===== config.mk =====
export PLATFORM = asap7
export DESIGN_NAME = sum_accumulator
export DESIGN_NICKNAME = d
export VERILOG_FILES = /design/src/rtl/sum_accumulator.sv
export SDC_FILE = /design/constraint.sdc
export NUM_CORES = 1
export LEC_CHECK = 0
export ABC_AREA = 1
export BUFFER_PORTS_ARGS = -buffer_cell BUFx2_ASAP7_75t_R
export CORE_MARGIN = 2
export CORE_UTILIZATION = 40
export CORNER = BC
export DETAILED_ROUTE_END_ITERATION = 8
export PLACE_DENSITY = 0.64
export SETUP_SLACK_MARGIN = 50.0
export SKIP_LAST_GASP = 1
export SYNTH_ARGS = -nofsm -noshare
export SYNTH_HDL_FRONTEND = slang
export SYNTH_SLANG_ARGS = --single-unit

===== constraint.sdc =====
# times in ps, capacitances in fF
create_clock -name clk -period 195 [get_ports clk]
set_clock_uncertainty 15 [all_clocks]
set_input_delay 39 -clock clk [delete_from_list [all_inputs] [get_ports clk]]
set_output_delay 39 -clock clk [all_outputs]
set_load 2 [all_outputs]

===== src/rtl/sum_accumulator.sv =====
// Accumulates a bounded run of adder results into an 8-bit sum.
// Carry and overflow are sticky across the run.
module sum_accumulator #(
    parameter int unsigned MAX_OPS = 15
) (
    input  logic       clk,
    input  logic       rst_n,
    input  logic       start,
    input  logic [3:0] op_count,
    input  logic       in_valid,
    input  logic [7:0] in_result,
    input  logic       in_carry,
    input  logic       in_overflow,
    output logic       in_ready,
    output logic [7:0] acc,
    output logic       f_carry,
    output logic       f_overflow,
    output logic       f_negativo,
    output logic       f_zero,
    output logic       busy,
    output logic       done
);

    typedef enum logic [1:0] {
        IDLE,
        ACCUM,
        DONE
    } state_t;

    localparam logic [3:0] MAX_CNT = 4'(MAX_OPS);

    state_t     state;
    logic [3:0] remaining;
    logic [3:0] count_clamped;
    logic [8:0] sum9;
    logic       add_ovf;
    logic       xfer;

    assign count_clamped = (op_count > MAX_CNT) ? MAX_CNT : op_count;
    assign sum9          = {1'b0, acc} + {1'b0, in_result};
    assign add_ovf       = (acc[7] == in_result[7]) && (sum9[7] != acc[7]);
    assign xfer          = in_ready && in_valid;

    assign f_negativo = acc[7];
    assign f_zero     = (acc == 8'h00);

    always_ff @(posedge clk) begin
        if (!rst_n) begin
            state      <= IDLE;
            remaining  <= 4'd0;
            acc        <= 8'h00;
            f_carry    <= 1'b0;
            f_overflow <= 1'b0;
            in_ready   <= 1'b0;
            busy       <= 1'b0;
            done       <= 1'b0;
        end else begin
            unique case (state)
                IDLE: begin
                    if (start) begin
                        acc        <= 8'h00;
                        f_carry    <= 1'b0;
                        f_overflow <= 1'b0;
                        remaining  <= count_clamped;
                        busy       <= 1'b1;
                        // An empty run skips straight to the completion pulse
                        if (count_clamped == 4'd0) begin
                            state <= DONE;
                            done  <= 1'b1;
                        end else begin
                            state    <= ACCUM;
                            in_ready <= 1'b1;
                        end
                    end
                end
                ACCUM: begin
                    if (xfer) begin
                        acc        <= sum9[7:0];
                        f_carry    <= f_carry | in_carry | sum9[8];
                        f_overflow <= f_overflow | in_overflow | add_ovf;
                        remaining  <= remaining - 4'd1;
                        if (remaining == 4'd1) begin
                            state    <= DONE;
                            in_ready <= 1'b0;
                            done     <= 1'b1;
                        end
                    end
                end
                DONE: begin
                    state <= IDLE;
                    done  <= 1'b0;
                    busy  <= 1'b0;
                end
                default: begin
                    state    <= IDLE;
                    in_ready <= 1'b0;
                    done     <= 1'b0;
                    busy     <= 1'b0;
                end
            endcase
        end
    end

endmodule


==> impl_metrics.tcl, run 1 <==
set metrics [dict create \
    final-setup-viol-count 3 \
    worstHoldPathType "in -> reg" \
    core_area_um2 50.0 \
    drv_slew 0 \
    grt.overflow.total 0 \
    layout_common_cells "BUFx3 (53), INVx1 (24), BUFx2 (21)" \
    hpwl_um 343 \
    outcome "complete, but fails checks" \
    ys_seq_area_share_pct 26.6 \
    final_common_cell "BUFx3" \
    min-delay-start "rst_n" \
    failed_checks "setup timing" \
    rows 26 \
    clk_pin_slew_worst_paths_ps 27 \
    final_antenna_net_count 0 \
    netlist_top_cells_area "DFFHQNx1 (27%), NAND2x1 (8.0%), AOI21x1 (7.8%)" \
    yosys_warnings 1 \
    finalHoldViolCount 0 \
    required_ps 141 \
    cts_buffer_depth 2 \
    period_minus_slack_ps 211 \
    fin_setup_tns_ps -19.9 \
    wire_per_inst_um 1.43 \
    io_pins 33 \
    design_area_um2 31.3 \
    synth_area_leader_cell "DFFHQNx1" \
    grt_pass1_vias 1737 \
    worst_slew_pin_slew_ps 93.4 \
    drt_wl_total_um 457 \
    syn_nets 200 \
    die_x_um 11.2 \
    m3_wirelength_um 242 \
    clkLatencyLatePin_ps 35 \
    start_util_pct 41.7 \
    rsz0062_at_grt "yes" \
    grt_pass1_wl_um 729 \
    syn_inst 181 \
    peakVddDrop_uv 4390 \
    nets 288 \
    track_usage_pct 4.39 \
    critPathKind "reg -> out" \
    cts_sinks 19 \
    ff2ff_setup_slack_ps -2 \
    root_buffer "BUFx2" \
    powerDensity_mw_per_mm2 20800 \
    drcViolationCount 0 \
    worst_slack_ps -16.3 \
    crit_path_end_kind "output pin" \
    fmax_mhz 4730 \
    m2Wirelength_um 163 \
    fin_util_pct 62.6 \
    crit_start "acc[0]" \
    cts_max_level 1 \
    power.leakage_nw 24.3 \
    r2r-start "acc[1]" \
    die_h_um 11.2 \
    maxCapViolCount 0 \
    numPortBuffers 32 \
    drive_gt1_share_pct 55.2 \
    diodes 0 \
    area_delta_synth_final_pct 50.2 \
    yosysUniqueCellTypes 33 \
    grt_max_degree 12 \
    slew_headroom_pct 70.8 \
    netlist.area_leader.share_pct 26.6 \
    endpoint "f_zero" \
    start_kind "flop" \
    fillerInstances 266 \
    placed_area_um2 25.7 \
    tritoncts "built" \
    pre_cts_ws_ps -4.94 \
    r2r-end "acc[6]" \
    firstDrtPassIters 2 \
    wl_m4_um 29 \
    gp_congestion 0.518 \
    cp.arrival_ps 157 \
    num_vias 1776 \
    die-area_um2 126 \
    numCtsBuffers 3 \
    synthesis.area_um2 20.9 \
    timing.final.crit_share_pct 108 \
    avgViaCountPerCell 5.55 \
    ys_ff_latch 19 \
    crit_path_max_fanout 2 \
    reg2reg_depth 11 \
    drt_iter0_markers 21 \
    synth_area_per_cell_um2 0.115 \
    postCtsHoldBufs 0 \
]
[where the power goes]
group          total (mW)  switching [mW]  internal [mW]
clock network       0.107          0.0511         0.0557
logic               0.346           0.152          0.193
registers           0.198          0.0177          0.181
[synth_stat cells, drive strengths merged]
master  count
NOR2       16
OA211       2
AOI211      1
XOR2        1
AOI21      14
FA          1
OAI21      11
DFFHQN     19
AO32        2
AO221       2
AND2       13
AO22        1
AO21       11
NAND3       1
BUF         3
OA21        6
AND3        4
AND5        1
AOI221      1
AND4        2
NAND2      23
XNOR2       5
OAI22       1
INV        40
[how the worst min path moves through the flow]
stage	cells past startpoint	to
CTS	2	acc[0]
global placement	2	done
finish	2	acc[0]
global route	2	acc[0]
floorplan	1	remaining[3]
detailed placement	1	remaining[3]
[sequential cells by signal, indices dropped and copies added (netlist names)]
signal / flops
f_overflow: 1
remaining: 4
state: 2
acc: 8
f_carry: 1
done: 1
busy: 1
in_ready: 1
[metrics by stage]
stage	total power, mW	hold slack [ps]	instances
6_report	0.651	5.41	320
4_1_cts	0.613	4.99	305
3_5_place_dp	0.446	30.1	275
2_1_floorplan	0.400	28.1	181
3_3_place_gp	0.447	31.0	275
5_1_grt	0.670	5.03	320
[area by class of cell]
cell class                      instances  area (um2)  area share [%]
Multi-Input combinational cell        119        13.5            43.1
Inverter                               40        2.17            6.93
Sequential cell                        19        5.58            17.8
Timing Repair Buffer                   86        8.11            25.9
Clock buffer                            4       0.452            1.44
Tap cell                               52        1.52            4.84
[routing by layer]
layer  track usage (%)  vias to the layer above  part of all wire (%)
M1                   -                      745                     -
M2                8.43                      942                    36
M3                9.35                       68                    53
M4                1.54                       21                   6.3
M5                1.91                        0                   4.8
M6                   0                        0                     0
M7                   0                        -                     0
[critical path: stages (launching register included)]
cell,delay [ps]
DFFHQNx1,43
BUFx3,15
AND4x1,21
AND5x1,28
BUFx3,15
[what timing repair did]
item                                    4_1_cts  5_1_grt
hold endpoints to repair                      0        0
pin swaps                                    21       19
setup buffers                                26       15
endpoints found under the setup margin       33       33
resized for setup                            43       10
[cells by family (layout without fill, tap and decap cells)]
family / after synthesis / after routing / share of synthesized area [%]
adder cells (fa/ha/maj): 1 / 1 / 0.978
flip-flops: 19 / 19 / 26.6
XOR/XNOR: 6 / 6 / 4.82
AND/OR/NAND/NOR: 60 / 60 / 28.4
buffers and inverters: 43 / 130 / 10.7
AO/OA/AOI/OAI: 52 / 52 / 28.5
(Power assumes the default switching activity.)
==> run 2, diff against run 1 <==
Settings changed: PLACE_DENSITY 0.64 to 0.62.
Clock period 195 ps to 230 ps, I/O delays scaled along.
==> run 2 against run 1 <==
The flow now finishes without violations. Count of clock-buffer cells in the layout unchanged. Hold slack better by 7.6 ps. Largest power group unchanged. Sequential cell count is the same. Power is 29% lower. Cell count decreased by 8.4%. Register-to-register slack improved by 31 ps. Via count shrank 8.6%. Global-route usage fell by 0.23 points. Utilization is 6.6 points lower.
==> impl_metrics.tcl, run 2 (same netlist as run 1, synthesis figures left out) <==
set metrics [dict create \
    worst_slack_ps 23.4 \
    firstDrtPassIters 3 \
    numPortBuffers 32 \
    largest_reg_flops 8 \
    r2r-start "acc[0]" \
    cp_cell_sequence "AND4x1 > AND5x1 > BUFx3" \
    drt_wl_total_um 421 \
    slowest_delay_ps 44 \
    diodes 0 \
    grt_max_degree 11 \
    die_x_um 11.2 \
    drv_slew 0 \
    final-setup-viol-count 0 \
    reg2reg_depth 11 \
    design_area_um2 28.1 \
    drt_iter0_markers 25 \
    wire_per_inst_um 1.44 \
    placed_area_um2 24.6 \
    r2r-end "acc[6]" \
    layout_common_cells "BUFx2 (32), INVx1 (30), BUFx3 (25)" \
    final_antenna_net_count 0 \
    required_ps 169 \
    final_common_cell "BUFx2" \
    grt_pass1_wl_um 687 \
    power_frac_seq_pct 36.1 \
    cts_sinks 19 \
    die-area_um2 126 \
    tritoncts "built" \
    slew_headroom_pct 70.9 \
    gp_congestion 0.514 \
    power.switching_uw 171 \
    crit_path_end_kind "output pin" \
    numCtsBuffers 3 \
    track_usage_pct 4.16 \
    max_flop_register "acc" \
    num_vias 1623 \
    worstHoldPathType "in -> reg" \
    core_area_um2 50.0 \
    peakVddDrop_uv 3320 \
    root_buffer "BUFx2" \
    rows 26 \
    finalHoldViolCount 0 \
    worst_slew_pin_slew_ps 93.0 \
    power_frac_comb_pct 50.2 \
    cts_max_level 1 \
    crit_slowest_cell "DFFHQNx1" \
    maxCapViolCount 0 \
    swShare_pct 37.0 \
    drcViolationCount 0 \
    clkLatencyLatePin_ps 34 \
    die_h_um 11.2 \
    grt_pass1_vias 1586 \
    hpwl_um 330 \
    p_int_uw 291 \
    power.leakage_nw 20.2 \
    grt.overflow.total 0 \
    io_pins 33 \
    area_delta_synth_final_pct 34.5 \
    fmax_mhz 4840 \
    nets 261 \
    avgViaCountPerCell 5.54 \
    rsz0062_at_grt "yes" \
    powerDensity_mw_per_mm2 16500 \
    fin_setup_tns_ps 0 \
    crit_path_max_fanout 2 \
    ff2ff_setup_slack_ps 28 \
    drive_gt1_share_pct 48.5 \
    min-delay-start "rst_n" \
    start_kind "flop" \
    start_util_pct 41.7 \
    top_regs "acc x8, remaining x4, state x2" \
    hold_depth 2 \
    pre_cts_ws_ps 19.2 \
    outcome "complete, no violations" \
    timing.final.crit_share_pct 89.8 \
    period_minus_slack_ps 207 \
    cts_buffer_depth 2 \
    whs_endpoint "acc[0]" \
    cp.arrival_ps 146 \
    critPathKind "reg -> out" \
    pwr-share-clk_pct 13.7 \
    clk_pin_slew_worst_paths_ps 25 \
]
[run 2: cell types whose count changed in the layout (fill, tap and decap cells not counted), moves of 2 or more]
cell,change
BUFx3,-28
BUFx2,+11
BUFx6f,-8
INVx1,+6
INVx2,-5
INVx4,-2
[run 2: per-layer routing]
layer	global-route usage [%]	routed length, um
M5	1.48	20
M2	8.23	151
M6	0	0
M3	8.66	212
M7	0	0
M4	1.76	36
[run 2: worst max-delay path, delay by kind of cell (launching register included)]
family,cells,cell delay [ps]
buffers and inverters,1,15
flip-flops,1,44
AND/OR/NAND/NOR,2,53
[run 2: metrics by stage]
step | utilization [%] | hold slack (ps) | power [mW] | instances
finish | 56.1 | 13.0 | 0.463 | 293
global route | 56.1 | 12.6 | 0.480 | 293
CTS | 54.4 | 13.2 | 0.451 | 287
detailed placement | 49.2 | 30.3 | 0.368 | 263
global placement | 49.2 | 30.6 | 0.369 | 263
floorplan | - | 28.1 | 0.338 | 181
[run 2: how the worst max path moves through the flow]
| stage | start | to | slack, ps | cells after the start |
|---|---|---|---|---|
| floorplan | in_result[0] | acc[6] | 40 | 10 |
| global placement | in_result[0] | acc[6] | 20 | 11 |
| detailed placement | in_result[0] | acc[6] | 19 | 11 |
| CTS | acc[7] | f_zero | 23 | 3 |
| global route | acc[2] | f_zero | 18 | 3 |
| finish | acc[2] | f_zero | 23 | 3 |
[run 2: cell type report]
| cell class | instances | area [um2] |
|---|---|---|
| Multi-Input combinational cell | 119 | 13.5 |
| Tap cell | 52 | 1.52 |
| Inverter | 40 | 2.04 |
| Clock buffer | 4 | 0.292 |
| Fill cell | 296 | 22.0 |
| Timing Repair Buffer | 59 | 5.10 |
| Sequential cell | 19 | 5.60 |
[run 2: timing repair]
action                     in CTS  in global routing
pin swaps                      16                  8
setup endpoints to repair      18                 21
setup buffers                  20                  6
resized for setup              13                  8
hold buffers                    0                  0
[run 2: power groups by stage]
stage | sequential [mW] | combinational [mW] | clock (mW)
floorplan | 0.171 | 0.168 | 0
global placement | 0.174 | 0.195 | 0
detailed placement | 0.174 | 0.195 | 0
CTS | 0.167 | 0.219 | 0.0645
global route | 0.168 | 0.243 | 0.0692
finish | 0.167 | 0.232 | 0.0635
==> run 3, diff against run 2 <==
Settings changed: CELL_PAD_IN_SITES_DETAIL_PLACEMENT from default to 1, CELL_PAD_IN_SITES_GLOBAL_PLACEMENT from default to 1, PLACE_DENSITY 0.62 to 0.76.
==> run 3 against run 2 <==
Critical path depth unchanged. Register-to-register slack lost 3 ps. Sequential power is 2% higher. Hold slack got worse by 0.63 ps. Critical path type unchanged. Sequential cell count stayed put. Cell area increased by 4.2%. Combinational power up 8.6%. Clock power rose by 3%. Largest power group unchanged. Cell count up 3.1%. Largest cell class unchanged.
==> impl_metrics.tcl, run 3 (same netlist as run 1, synthesis figures left out) <==
set metrics [dict create \
    outcome "complete, no violations" \
    drt_wl_total_um 531 \
    diodes 0 \
    crit_path_end_kind "output pin" \
    hpwl_um 384 \
    final-setup-viol-count 0 \
    fin_setup_tns_ps 0 \
    slew_headroom_pct 69.6 \
    worst_slew_pin_slew_ps 97.2 \
    die-area_um2 126 \
    grt_pass1_wl_um 833 \
    required_ps 169 \
    p_int_uw 307 \
    layout_common_cells "BUFx3 (32), BUFx2 (31), INVx1 (26)" \
    dp_cells 263 \
    powerDensity_mw_per_mm2 16700 \
    power.switching_uw 181 \
    pwr-share-clk_pct 13.3 \
    multi_input_area_um2 13.6 \
    final_common_cell "BUFx3" \
    track_usage_pct 5.18 \
    grt.overflow.total 0 \
    grt_pass1_vias 1790 \
    gp_congestion 0.529 \
    largest_reg_flops 8 \
    crit_path_max_fanout 2 \
    top_regs "acc x8, remaining x4, state x2" \
    wire_per_inst_um 1.76 \
    fmax_mhz 4700 \
    finalHoldViolCount 0 \
    core_area_um2 50.0 \
    numCtsBuffers 3 \
    critPathKind "reg -> out" \
    clk_pin_slew_worst_paths_ps 26 \
    numPortBuffers 32 \
    period_minus_slack_ps 213 \
    power.leakage_nw 21.9 \
    tritoncts "built" \
    start_util_pct 41.7 \
    area_delta_synth_final_pct 40.1 \
    layoutNonFillerInstCount 302 \
    ff_latch_area_um2 5.61 \
    timing.final.crit_share_pct 92.5 \
    die_h_um 11.2 \
    die_x_um 11.2 \
    rows 26 \
    final_antenna_net_count 0 \
    root_buffer "BUFx2" \
    clkLatencyLatePin_ps 35 \
    power_frac_comb_pct 51.6 \
    rsz0062_at_grt "yes" \
    total_power_uw 488 \
    maxCapViolCount 0 \
    firstDrtPassIters 2 \
    cts_sinks 19 \
    max_flop_register "acc" \
    start_kind "flop" \
    hold_ws_ps 12.3 \
    drcViolationCount 0 \
    fillerInstances 420 \
    cts_buffer_depth 2 \
    placed_area_um2 24.6 \
    num_vias 1698 \
    cts_max_level 1 \
    grt_max_degree 11 \
    drt_iter0_markers 19 \
    nets 270 \
    worstHoldPathType "in -> reg" \
    drv_slew 0 \
    io_pins 33 \
    design_area_um2 29.2 \
    power_frac_seq_pct 35.0 \
    cp.arrival_ps 152 \
    drive_gt1_share_pct 52.8 \
    avgViaCountPerCell 5.62 \
    peakVddDrop_uv 3420 \
    swShare_pct 37.1 \
]
-- run 3: routing by layer --
layer | wire length (um) | vias to the layer above | part of all wire, % | global-route usage, %
M6 | 0 | 0 | 0 | 0
M1 | - | 709 | - | -
M2 | 169 | 896 | 32 | 8.93
M7 | 0 | - | 0 | 0
M3 | 295 | 66 | 56 | 12.3
M5 | 25 | 0 | 4.7 | 1.65
M4 | 41 | 27 | 7.7 | 1.89
-- run 3: repair_timing --
| item | CTS | global route |
|---|---|---|
| hold buffers | 0 | 0 |
| setup endpoints to repair | 21 | 21 |
| setup buffers | 28 | 7 |
| pin swaps | 28 | 19 |
| resized for setup | 18 | 19 |
-- run 3: path summary, 6_finish.rpt --
check | cells past startpoint | slack [ps] | start | end
setup reg to reg | 10 | 26 | acc[0] | acc[6]
hold reg to reg | 2 | 32 | done | done
setup / recovery | 3 | 17 | acc[0] | f_zero
hold / removal | 2 | 12 | rst_n | acc[0]
-- run 3: critical path, stage by stage, from the launching register on --
cell      delay (ps)
DFFHQNx1          48
AND4x1            25
AND5x1            28
BUFx3             15
-- run 3: through the flow --
step / setup WS, ps / utilization, %
after global placement: 20.6 / 49.2
after detailed placement: 15.3 / 49.2
after floorplan: 40.1 / -
final: 17.2 / 58.4
after global routing: 12.3 / 58.4
after CTS: 20.1 / 56.0
-- run 3: final cells by class --
cell class | instances | share of cell area (%)
inverters | 40 | 7.23
multi-input cells | 119 | 46.6
flip-flops and latches | 19 | 19.2
repair buffers | 68 | 20.8
well taps | 52 | 5.19
clock buffers | 4 | 0.998
-- run 3: power groups by stage --
stage / clock network [mW] / logic, mW / registers, mW
after detailed placement: 0 / 0.194 / 0.176
after global placement: 0 / 0.193 / 0.175
after floorplan: 0 / 0.168 / 0.171
after global routing: 0.0683 / 0.262 / 0.172
after CTS: 0.0650 / 0.231 / 0.170
final: 0.0651 / 0.252 / 0.171
